[config.mk]
export PLATFORM = asap7
export DESIGN_NAME = bicubic_stage2_scheduler
export DESIGN_NICKNAME = d
export VERILOG_FILES = /design/src/rtl/bicubic_pkg.sv /design/src/rtl/bicubic_valid_tracker.sv /design/src/rtl/bicubic_stage2_scheduler.sv
export SDC_FILE = /design/constraint.sdc
export NUM_CORES = 1
export LEC_CHECK = 0
export BUFFER_PORTS_ARGS = -buffer_cell BUFx4_ASAP7_75t_R
export CAP_MARGIN = 20
export CORE_UTILIZATION = 28
export CORNER = TC
export CTS_CLUSTER_SIZE = 28
export DETAILED_ROUTE_END_ITERATION = 10
export PLACE_DENSITY = 0.52
export SLEW_MARGIN = 20
export SYNTH_ARGS = -nofsm -noshare
export SYNTH_HDL_FRONTEND = slang
export SYNTH_HIERARCHICAL = 1
export SYNTH_MINIMUM_KEEP_SIZE = 0
export SYNTH_SLANG_ARGS = --single-unit
[constraint.sdc]
# times in ps, capacitances in fF
create_clock -name clk -period 1860 [get_ports clk]
set_input_delay 372 -clock clk [delete_from_list [all_inputs] [get_ports clk]]
set_output_delay 372 -clock clk [all_outputs]
set_load 5 [all_outputs]
[src/rtl/bicubic_pkg.sv]
// Shared types and constants for the bicubic upscale schedulers.
// Holds the vertical weight-code table, phase type and scheduler states.
package bicubic_pkg;

    localparam int PHASES = 4;
    localparam int TAPS = 4;
    localparam int WCODE_W = 3;

    typedef logic [1:0] phase_t;
    typedef logic [WCODE_W-1:0] wcode_t;

    typedef enum logic {
        S_IDLE,
        S_BUSY
    } sched_state_t;

    // WCODE[phase][tap]; the table is mirror-symmetric across phases.
    localparam wcode_t WCODE [PHASES][TAPS] = '{
        '{3'd0, 3'd1, 3'd2, 3'd3},
        '{3'd4, 3'd5, 3'd6, 3'd7},
        '{3'd7, 3'd6, 3'd5, 3'd4},
        '{3'd3, 3'd2, 3'd1, 3'd0}
    };

endpackage

[src/rtl/bicubic_valid_tracker.sv]
// Valid/tag shift register of configurable depth with a shared enable.
// Ports: clk, rst, ena, in_valid/in_tag (head), out_valid/out_tag (tail).
module bicubic_valid_tracker #(
    parameter int DEPTH = 1,
    parameter int TAG_W = 2
) (
    input  logic             clk,
    input  logic             rst,
    input  logic             ena,
    input  logic             in_valid,
    input  logic [TAG_W-1:0] in_tag,
    output logic             out_valid,
    output logic [TAG_W-1:0] out_tag
);

    generate
        if (DEPTH == 0) begin : g_pass
            logic unused_ctrl;
            assign unused_ctrl = clk ^ rst ^ ena;
            assign out_valid = in_valid;
            assign out_tag = in_tag;
        end else begin : g_shift
            logic [DEPTH-1:0] vld;
            logic [TAG_W-1:0] tag [DEPTH];

            always_ff @(posedge clk or posedge rst) begin
                if (rst) begin
                    vld <= '0;
                    for (int i = 0; i < DEPTH; i++) begin
                        tag[i] <= '0;
                    end
                end else if (ena) begin
                    vld[0] <= in_valid;
                    tag[0] <= in_tag;
                    for (int i = 1; i < DEPTH; i++) begin
                        vld[i] <= vld[i-1];
                        tag[i] <= tag[i-1];
                    end
                end
            end

            assign out_valid = vld[DEPTH-1];
            assign out_tag = tag[DEPTH-1];
        end
    endgenerate

endmodule

[src/rtl/bicubic_stage2_scheduler.sv]
// Stage-2 (vertical) bicubic scheduler: one 4-tap column in, four phases out.
// Ports: in_* column stream, mult_* datapath drive/return, out_* result stream.
module bicubic_stage2_scheduler
    import bicubic_pkg::*;
#(
    parameter int INTER_PRODUCT_WIDTH = 24,
    parameter int PRODUCT_WIDTH = 32,
    parameter int MULT_LATENCY = 1
) (
    input  logic                             clk,
    input  logic                             rst,
    input  logic                             in_valid,
    output logic                             in_ready,
    input  logic [4*INTER_PRODUCT_WIDTH-1:0] in_pix,
    output logic                             mult_ena,
    output logic [2:0]                       mult_weight_1,
    output logic [2:0]                       mult_weight_2,
    output logic [2:0]                       mult_weight_3,
    output logic [2:0]                       mult_weight_4,
    output logic [INTER_PRODUCT_WIDTH-1:0]   mult_pixel_1,
    output logic [INTER_PRODUCT_WIDTH-1:0]   mult_pixel_2,
    output logic [INTER_PRODUCT_WIDTH-1:0]   mult_pixel_3,
    output logic [INTER_PRODUCT_WIDTH-1:0]   mult_pixel_4,
    input  logic [PRODUCT_WIDTH-1:0]         mult_product,
    output logic                             out_valid,
    input  logic                             out_ready,
    output logic [PRODUCT_WIDTH-1:0]         out_data,
    output logic [1:0]                       out_phase,
    output logic                             out_last
);

    localparam int IW = INTER_PRODUCT_WIDTH;

    sched_state_t state, state_d;
    phase_t ph, ph_d;
    logic [4*IW-1:0] hold_pix;
    logic held;
    logic adv;
    logic issue;
    logic load;

    // Last issued datapath inputs, replayed while not issuing.
    wcode_t wreg [TAPS];
    logic [IW-1:0] preg [TAPS];
    wcode_t wdrv [TAPS];
    logic [IW-1:0] pdrv [TAPS];

    logic tail_valid;
    phase_t tail_phase;

    assign held = (state == S_BUSY);
    assign adv = !out_valid || out_ready;
    assign mult_ena = adv;
    assign issue = held && adv;
    assign in_ready = !held || (adv && ph == 2'd3);
    assign load = in_valid && in_ready;

    always_ff @(posedge clk or posedge rst) begin
        if (rst) begin
            state <= S_IDLE;
            ph <= '0;
        end else begin
            state <= state_d;
            ph <= ph_d;
        end
    end

    // A load in the phase-3 issue cycle keeps the scheduler busy.
    always_comb begin
        state_d = state;
        ph_d = ph;
        if (issue) begin
            ph_d = ph + 2'd1;
            if (ph == 2'd3) begin
                state_d = S_IDLE;
            end
        end
        if (load) begin
            state_d = S_BUSY;
        end
    end

    always_ff @(posedge clk or posedge rst) begin
        if (rst) begin
            hold_pix <= '0;
        end else if (load) begin
            hold_pix <= in_pix;
        end
    end

    always_comb begin
        for (int k = 0; k < TAPS; k++) begin
            wdrv[k] = wreg[k];
            pdrv[k] = preg[k];
            if (issue) begin
                wdrv[k] = WCODE[ph][k];
                pdrv[k] = hold_pix[k*IW +: IW];
            end
        end
    end

    always_ff @(posedge clk or posedge rst) begin
        if (rst) begin
            for (int k = 0; k < TAPS; k++) begin
                wreg[k] <= '0;
                preg[k] <= '0;
            end
        end else if (issue) begin
            for (int k = 0; k < TAPS; k++) begin
                wreg[k] <= wdrv[k];
                preg[k] <= pdrv[k];
            end
        end
    end

    assign mult_weight_1 = wdrv[0];
    assign mult_weight_2 = wdrv[1];
    assign mult_weight_3 = wdrv[2];
    assign mult_weight_4 = wdrv[3];
    assign mult_pixel_1 = pdrv[0];
    assign mult_pixel_2 = pdrv[1];
    assign mult_pixel_3 = pdrv[2];
    assign mult_pixel_4 = pdrv[3];

    bicubic_valid_tracker #(
        .DEPTH(MULT_LATENCY),
        .TAG_W(2)
    ) u_tracker (
        .clk(clk),
        .rst(rst),
        .ena(adv),
        .in_valid(issue),
        .in_tag(ph),
        .out_valid(tail_valid),
        .out_tag(tail_phase)
    );

    always_ff @(posedge clk or posedge rst) begin
        if (rst) begin
            out_valid <= 1'b0;
            out_data <= '0;
            out_phase <= '0;
        end else if (adv) begin
            if (tail_valid) begin
                out_valid <= 1'b1;
                out_data <= mult_product;
                out_phase <= tail_phase;
            end else begin
                out_valid <= 1'b0;
            end
        end
    end

    assign out_last = (out_phase == 2'd3);

endmodule

==> results of run 1 <==
layout by cell type (no fill, tap or decap), types with 3 or more instances in the layout:
| cell type | n |
|---|---|
| BUFx2 | 3 |
| INVx1 | 45 |
| BUFx4 | 277 |
| INVx2 | 4 |
| INVx3 | 3 |
| BUFx3 | 10 |
| AOI22x1 | 96 |
| BUFx16f | 15 |
| BUFx8 | 7 |
| NOR2x1 | 98 |
| AOI21x1 | 208 |
| BUFx6f | 4 |
| NAND2x1 | 40 |
| OA21x2 | 45 |
| AND3x1 | 98 |
| INVx4 | 3 |
| TIEHIx1 | 245 |
| AND2x2 | 97 |
| DFFASRHQNx1 | 245 |
worst paths after layout:
path                       slack, ps  cells after the start              endpoint       from
max                              690                      9       mult_pixel_4[2]  out_ready
min                               60                      1              preg[90]   preg[90]
max reg2reg                     1388                      7               preg[5]  out_valid
min reg2reg                       60                      1              preg[90]   preg[90]
max in group asynchronous       1380                      3          hold_pix[55]        rst
min in group asynchronous        294                      2  u_tracker/out_tag[1]        rst
per-layer routing:
layer,GRT usage (%),vias up
M4,2.47,179
M2,16.9,7106
M6,0,0
M1,-,4343
M5,1.82,0
M3,13.7,588
M7,0,-
per-stage QoR:
stage / setup slack, ps / util (%) / area (um2)
floorplan: 821 / - / 187
global placement: 676 / 34.4 / 214
detailed placement: 671 / 34.4 / 214
CTS: 671 / 35.5 / 221
global route: 674 / 35.7 / 222
finish: 690 / 35.7 / 222
power groups by stage:
stage	sequential (W)	combinational [W]	clock (W)
2_1_floorplan	0.000321	0.000371	0
3_3_place_gp	0.000325	0.000485	0
3_5_place_dp	0.000326	0.000486	0
4_1_cts	0.000322	0.000487	0.000132
5_1_grt	0.000326	0.000509	0.000137
6_report	0.000321	0.000487	0.000129
worst reg2reg max path, stage by stage, from the launching register on:
cell         delay (ps)
DFFASRHQNx1          73
NOR2x2               26
INVx3                70
NAND2x1              83
BUFx6f               40
BUFx24               28
BUFx24               68
AOI21x1              60
registers in the layout, indices dropped and copies added, names as in the netlist:
signal               cells
wreg                    12
preg                    96
ph                       2
hold_pix                96
held                     1
out_phase                2
u_tracker/out_tag        2
out_valid                1
out_data                32
u_tracker/out_valid      1
kinds of logic (layout without fill, tap and decap cells):
| logic type | after synthesis | in the layout | synth area share [%] |
|---|---|---|---|
| AOI/OAI and AO/OA | 352 | 352 | 24.4 |
| and+or+nand+nor | 337 | 337 | 16.7 |
| other | 2 | 245 | 0.0495 |
| xor gates and xnor gates | 2 | 2 | 0.182 |
| buffers and inverters | 149 | 376 | 6.00 |
| DFF | 245 | 245 | 52.6 |
final cells by class:
cell class,instances,area (um2),area share (%)
clock buffers,25,6.14,2.76
repair buffers,294,30.9,13.9
multi-input cells,691,73.1,32.9
flip-flops and latches,245,92.9,41.8
inverters,53,2.52,1.14
clock inverters,4,0.612,0.276
tie cells,245,10.7,4.82
well taps,184,5.37,2.41
==> reports/metrics.csv, run 1 <==
stage,metric,value,unit
power,Reg power frac,34.2,%
setup_path,worst path arrival time,798,ps
power,Max VDD drop,0.00113,V
drt,top layer in use,M5,
floorplanning,Core Footprint,622,um2
cts,Worst-Skew Late Latency,88,ps
drt,DRT antenna net count,0,
synthesis,Seq cells post-synth,245,
synthesis,Synth area leader,DFFASRHQNx1,
timing,final setup fails,0,
floorplanning,# IOs,278,
synthesis,cell area after synthesis,177,um2
global_route,largest net degree at the start of global routing,117,
setup_path,Crit Path Class,input pin to output pin,
place,Final GP Congestion,0.548,
floorplanning,die area,735,um2
drt,WL final,4440,um
power,Lkg Pwr,155,nW
place,DPL Wire Length,2880,um
cts,htree depth,1,
synthesis,count of different cell masters after synthesis,24,
power,Int Pwr,0.000548,W
setup_path,"CP delay by family, top",buffers and inverters,
timing,relative slew slack,18.3,%
cells_and_area,area grow syn2layout,25.8,%
cells_and_area,share of cells above drive strength 1,30.8,%
timing,crit path time final,1170,ps
drt,vias per cell,7.02,
setup_path,Worst setup EP type,output pin,
drt,Residual DRC,0,
timing,crit share post-route,62.9,%
timing,Final Max Tran Viols,0,
drt,M3 WL,2080,um
power,P_sw,0.000389,W
power,Pwr Total,0.000937,W
setup_path,max incr delay on CP,79,ps
synthesis,"count leader, synth",DFFASRHQNx1,
drt,WL/cell,2.55,um
cells_and_area,number of diodes,0,
timing,final hold violations,0,
global_route,total gr overflow,0,
outcome,outcome,finished clean,
cts,Clock Sinks,245,
hold_path,path category of the worst min-delay check,flip-flop to flip-flop,
floorplanning,Die Span X,27.1,um
setup_path,Worst path slowest cell,NAND2x1,
setup_path,WP buf/inv,6,
synthesis,YS warnings,33,
synthesis,main flop type after synthesis,DFFASRHQNx1,
floorplanning,initial core utilization,28.4,%
place,Cells after DPL,1709,
synthesis,Synth Area per Inst,0.162,um2
synthesis,"Async S/R FF share, synth",100,%
timing,f_max,854,MHz
setup_path,CP Cell Sequence,BUFx4 -> NOR2x2 -> INVx3 -> NAND2x1 -> BUFx6f -> BUFx24 -> BUFx24 -> AOI21x1 -> BUFx4,
cts,TritonCTS clock tree,done,
place,IO buf count,277,
power,Pwr per Cell Area,4220,nW/um2
cts,# hold bufs at CTS,0,
drt,first drt pass iteration count,4,
cts,maximum clock insertion buffer count,3,
timing,final hold slack,60.1,ps
synthesis,post-synth top area share,52.6,%
cells_and_area,Layout fillers,2905,
flow_run,max cap viols,0,
cts,cts bufs inserted,17,
timing,Clock Skew,8.01,ps
power,switch share,41.5,%
power,Logic pwr share,52.0,%
setup_path,crit start category,input pin,
synthesis,Synth area leaders,"DFFASRHQNx1, AOI21x1, AOI22x1",
cts,Clock Pin Slew Worst Setup and Hold Paths,15,ps
cells_and_area,Finished Layout Cells,1741,
cells_and_area,Final #Nets,1679,
global_route,first-pass GRT wire length,6690,um
power,Clk pwr share,13.8,%
cts,post-CTS setup buffers,0,
drt,M2 WL,1810,um
timing,Setup TNS,0,ps
setup_path,"Max FO, Critical Path",60,
synthesis,Synth top cells by count,"DFFASRHQNx1, AOI21x1, AND3x1, NOR2x1, AND2x2",
drt,via count,12200,
cts,post-CTS sizing,0,
drt,DRT iter0 DRCs,215,
global_route,vias in the first global route,11400,
floorplanning,row count,92,
timing,unrepaired setup endpoints after global routing,no,
cts,CTS root buffer,BUFx8,
synthesis,sequential cell area fraction in the yosys report,52.6,%
setup_path,WP data required,1488,ps
global_route,Total GRT Usage,7.11,%
synthesis,Post-Syn Instances,1087,
timing,Slew @ Worst Pin,261,ps
floorplanning,die height,27.1,um
drt,routed length on M4,390,um
Note: power is estimated with default switching activity, not from simulation.
==> run 2, diff against run 1 <==
Settings changed: PLACE_DENSITY 0.52 to 0.54.
Clock period 1860 ps to 942 ps, I/O delays scaled along.
==> run 2 against run 1 <==
  * Hold slack worse by 0.21 ps
  * Register-to-register slack worse by 850 ps
  * Sequential share of layout area about the same
  * Power up 96%
  * Wire length down 0.45%
  * Clock skew down 0.65 ps
  * Count of clock-buffer cells in the layout down 2
  * First-iteration DRC count up 30%
  * Cell count up 0.11%
  * Utilization about the same
  * Die area unchanged
  * Sequential power up 98%
  * Largest power group unchanged
==> reports/metrics.csv, run 2 (synthesis gave the netlist of run 1 again) <==
stage,metric,value,unit
hold_path,worst hold start,preg[80],
floorplanning,initial core utilization,28.4,%
setup_path,CP Cell Sequence,INVx3 -> NAND2x1 -> BUFx6f -> AOI21x1 -> BUFx4,
setup_path,Worst path slowest cell,NAND2x1,
cells_and_area,number of diodes,0,
setup_path,max incr delay on CP,115,ps
cells_and_area,Final #Nets,1681,
setup_path,WP data required,754,ps
timing,relative slew slack,16.5,%
power,switch share,41.7,%
cts,# hold bufs at CTS,0,
drt,DRT iter0 DRCs,279,
setup_path,RR Endpoint,preg[60],
cts,TritonCTS clock tree,done,
setup_path,worst r2r path cells,4,
cts,maximum clock insertion buffer count,3,
global_route,vias in the first global route,11300,
setup_path,crit start category,flip-flop,
place,Cells after DPL,1713,
setup_path,Crit path depth,5,
drt,vias per cell,7.00,
hold_path,Worst Hold End,preg[80],
timing,f_max,1430,MHz
drt,first drt pass iteration count,4,
place,Final GP Congestion,0.547,
power,Pwr per Cell Area,8270,nW/um2
flow_run,max cap viols,0,
setup_path,worst path arrival time,510,ps
timing,Final Max Tran Viols,0,
power,P_sw,0.000766,W
timing,final hold slack,59.9,ps
cts,Worst-Skew Late Latency,85,ps
timing,final setup fails,0,
cells_and_area,Largest regs,"hold_pix: 96 flops, preg: 96 flops, out_data: 32 flops",
timing,Slew @ Worst Pin,267,ps
cells_and_area,share of cells above drive strength 1,30.9,%
global_route,first-pass GRT wire length,6720,um
cts,Clock Pin Slew Worst Setup and Hold Paths,16,ps
drt,WL final,4420,um
hold_path,path category of the worst min-delay check,flip-flop to flip-flop,
global_route,Total GRT Usage,7.14,%
timing,Clock Skew,7.35,ps
timing,Setup TNS,0,ps
drt,via count,12200,
global_route,total gr overflow,0,
setup_path,Worst setup EP type,output pin,
floorplanning,die area,735,um2
power,Reg power frac,34.5,%
timing,unrepaired setup endpoints after global routing,no,
drt,DRT antenna net count,0,
outcome,outcome,finished clean,
timing,crit path time final,698,ps
drt,WL/cell,2.54,um
floorplanning,Die Span X,27.1,um
global_route,largest net degree at the start of global routing,98,
power,Logic pwr share,51.9,%
setup_path,"CP delay by family, top",buffers and inverters,
cts,Clock Sinks,245,
power,Max VDD drop,0.00294,V
timing,final hold violations,0,
cells_and_area,most frequent cells in the layout,"BUFx4, DFFASRHQNx1, TIEHIx1",
place,IO buf count,277,
floorplanning,# IOs,278,
setup_path,r2r setup slk,542,ps
drt,Residual DRC,0,
cells_and_area,Layout fillers,2887,
cts,CTS root buffer,BUFx8,
cells_and_area,"commonest non-fill, non-tap cell in the layout",BUFx4,
cts,post-CTS setup buffers,0,
power,Int Pwr,0.00107,W
cells_and_area,Finished Layout Cells,1743,
floorplanning,die height,27.1,um
place,DPL Wire Length,2930,um
power,Lkg Pwr,155,nW
cells_and_area,area grow syn2layout,25.8,%
hold_path,Worst Hold Depth,1,
floorplanning,row count,92,
setup_path,FF-to-FF Start,held,
cts,cts bufs inserted,17,
floorplanning,Core Footprint,622,um2
setup_path,Crit Path Class,flip-flop to output pin,
cts,post-CTS sizing,0,
setup_path,"Max FO, Critical Path",54,
power,Clk pwr share,13.6,%
cts,htree depth,1,
setup_path,WP buf/inv,3,
timing,crit share post-route,74.1,%
-- run 2: changes by cell type in the layout (fill, tap and decap cells not counted), sizes merged --
cell  delta
INV      +2
-- run 2: worst reg2reg max path, stage delays in order (launching register included) --
cell         delay [ps]
DFFASRHQNx1          81
INVx3                66
NAND2x1             120
BUFx6f               67
AOI21x1              55
-- run 2: how the worst max path moves through the flow --
stage	startpoint	end	slack (ps)
after floorplan	rst	held	87
after global placement	out_ready	mult_weight_3[0]	271
after detailed placement	out_ready	mult_weight_1[0]	270
after CTS	held	mult_pixel_2[14]	232
after global routing	held	mult_pixel_2[14]	210
final	held	mult_pixel_2[14]	244
-- run 2: metal layers --
layer  vias to the layer above  share of wire (%)  GRT usage [%]  wire length [um]
M7                           -                  0              0                 0
M6                           2                  0              0                 0
M5                           2                5.0           2.21               221
M4                         190                9.1           2.54               404
M3                         607                 45           13.3              2010
M2                        7059                 40           17.2              1790
M1                        4347                  -              -                 -
-- run 2: final cells by class --
| class | instances | area (um2) | share of cell area, % |
|---|---|---|---|
| sequential | 245 | 92.9 | 41.8 |
| clock buffer | 23 | 5.86 | 2.64 |
| timing repair buffer | 296 | 31.0 | 14.0 |
| inverter | 53 | 2.52 | 1.14 |
| tie | 245 | 10.7 | 4.82 |
| multi-input combinational | 691 | 73.1 | 32.9 |
| tap | 184 | 5.37 | 2.41 |
| clock inverter | 6 | 0.758 | 0.341 |
-- run 2: metrics by stage --
| stage | cell area (um2) | power, W | util (%) | worst slack, ps |
|---|---|---|---|---|
| final | 222 | 0.00184 | 35.7 | 244 |
| after detailed placement | 215 | 0.00161 | 34.6 | 270 |
| after global placement | 215 | 0.00160 | 34.5 | 271 |
| after floorplan | 187 | 0.00137 | - | 86.8 |
| after CTS | 222 | 0.00186 | 35.6 | 232 |
| after global routing | 222 | 0.00191 | 35.7 | 210 |
-- run 2: power groups by stage --
| stage | Sequential [W] | Clock (W) | Combinational [W] |
|---|---|---|---|
| 3_3_place_gp | 0.000642 | 0 | 0.000958 |
| 3_5_place_dp | 0.000643 | 0 | 0.000963 |
| 5_1_grt | 0.000644 | 0.000264 | 0.00100 |
| 6_report | 0.000634 | 0.000249 | 0.000954 |
| 2_1_floorplan | 0.000634 | 0 | 0.000732 |
| 4_1_cts | 0.000636 | 0.000255 | 0.000965 |
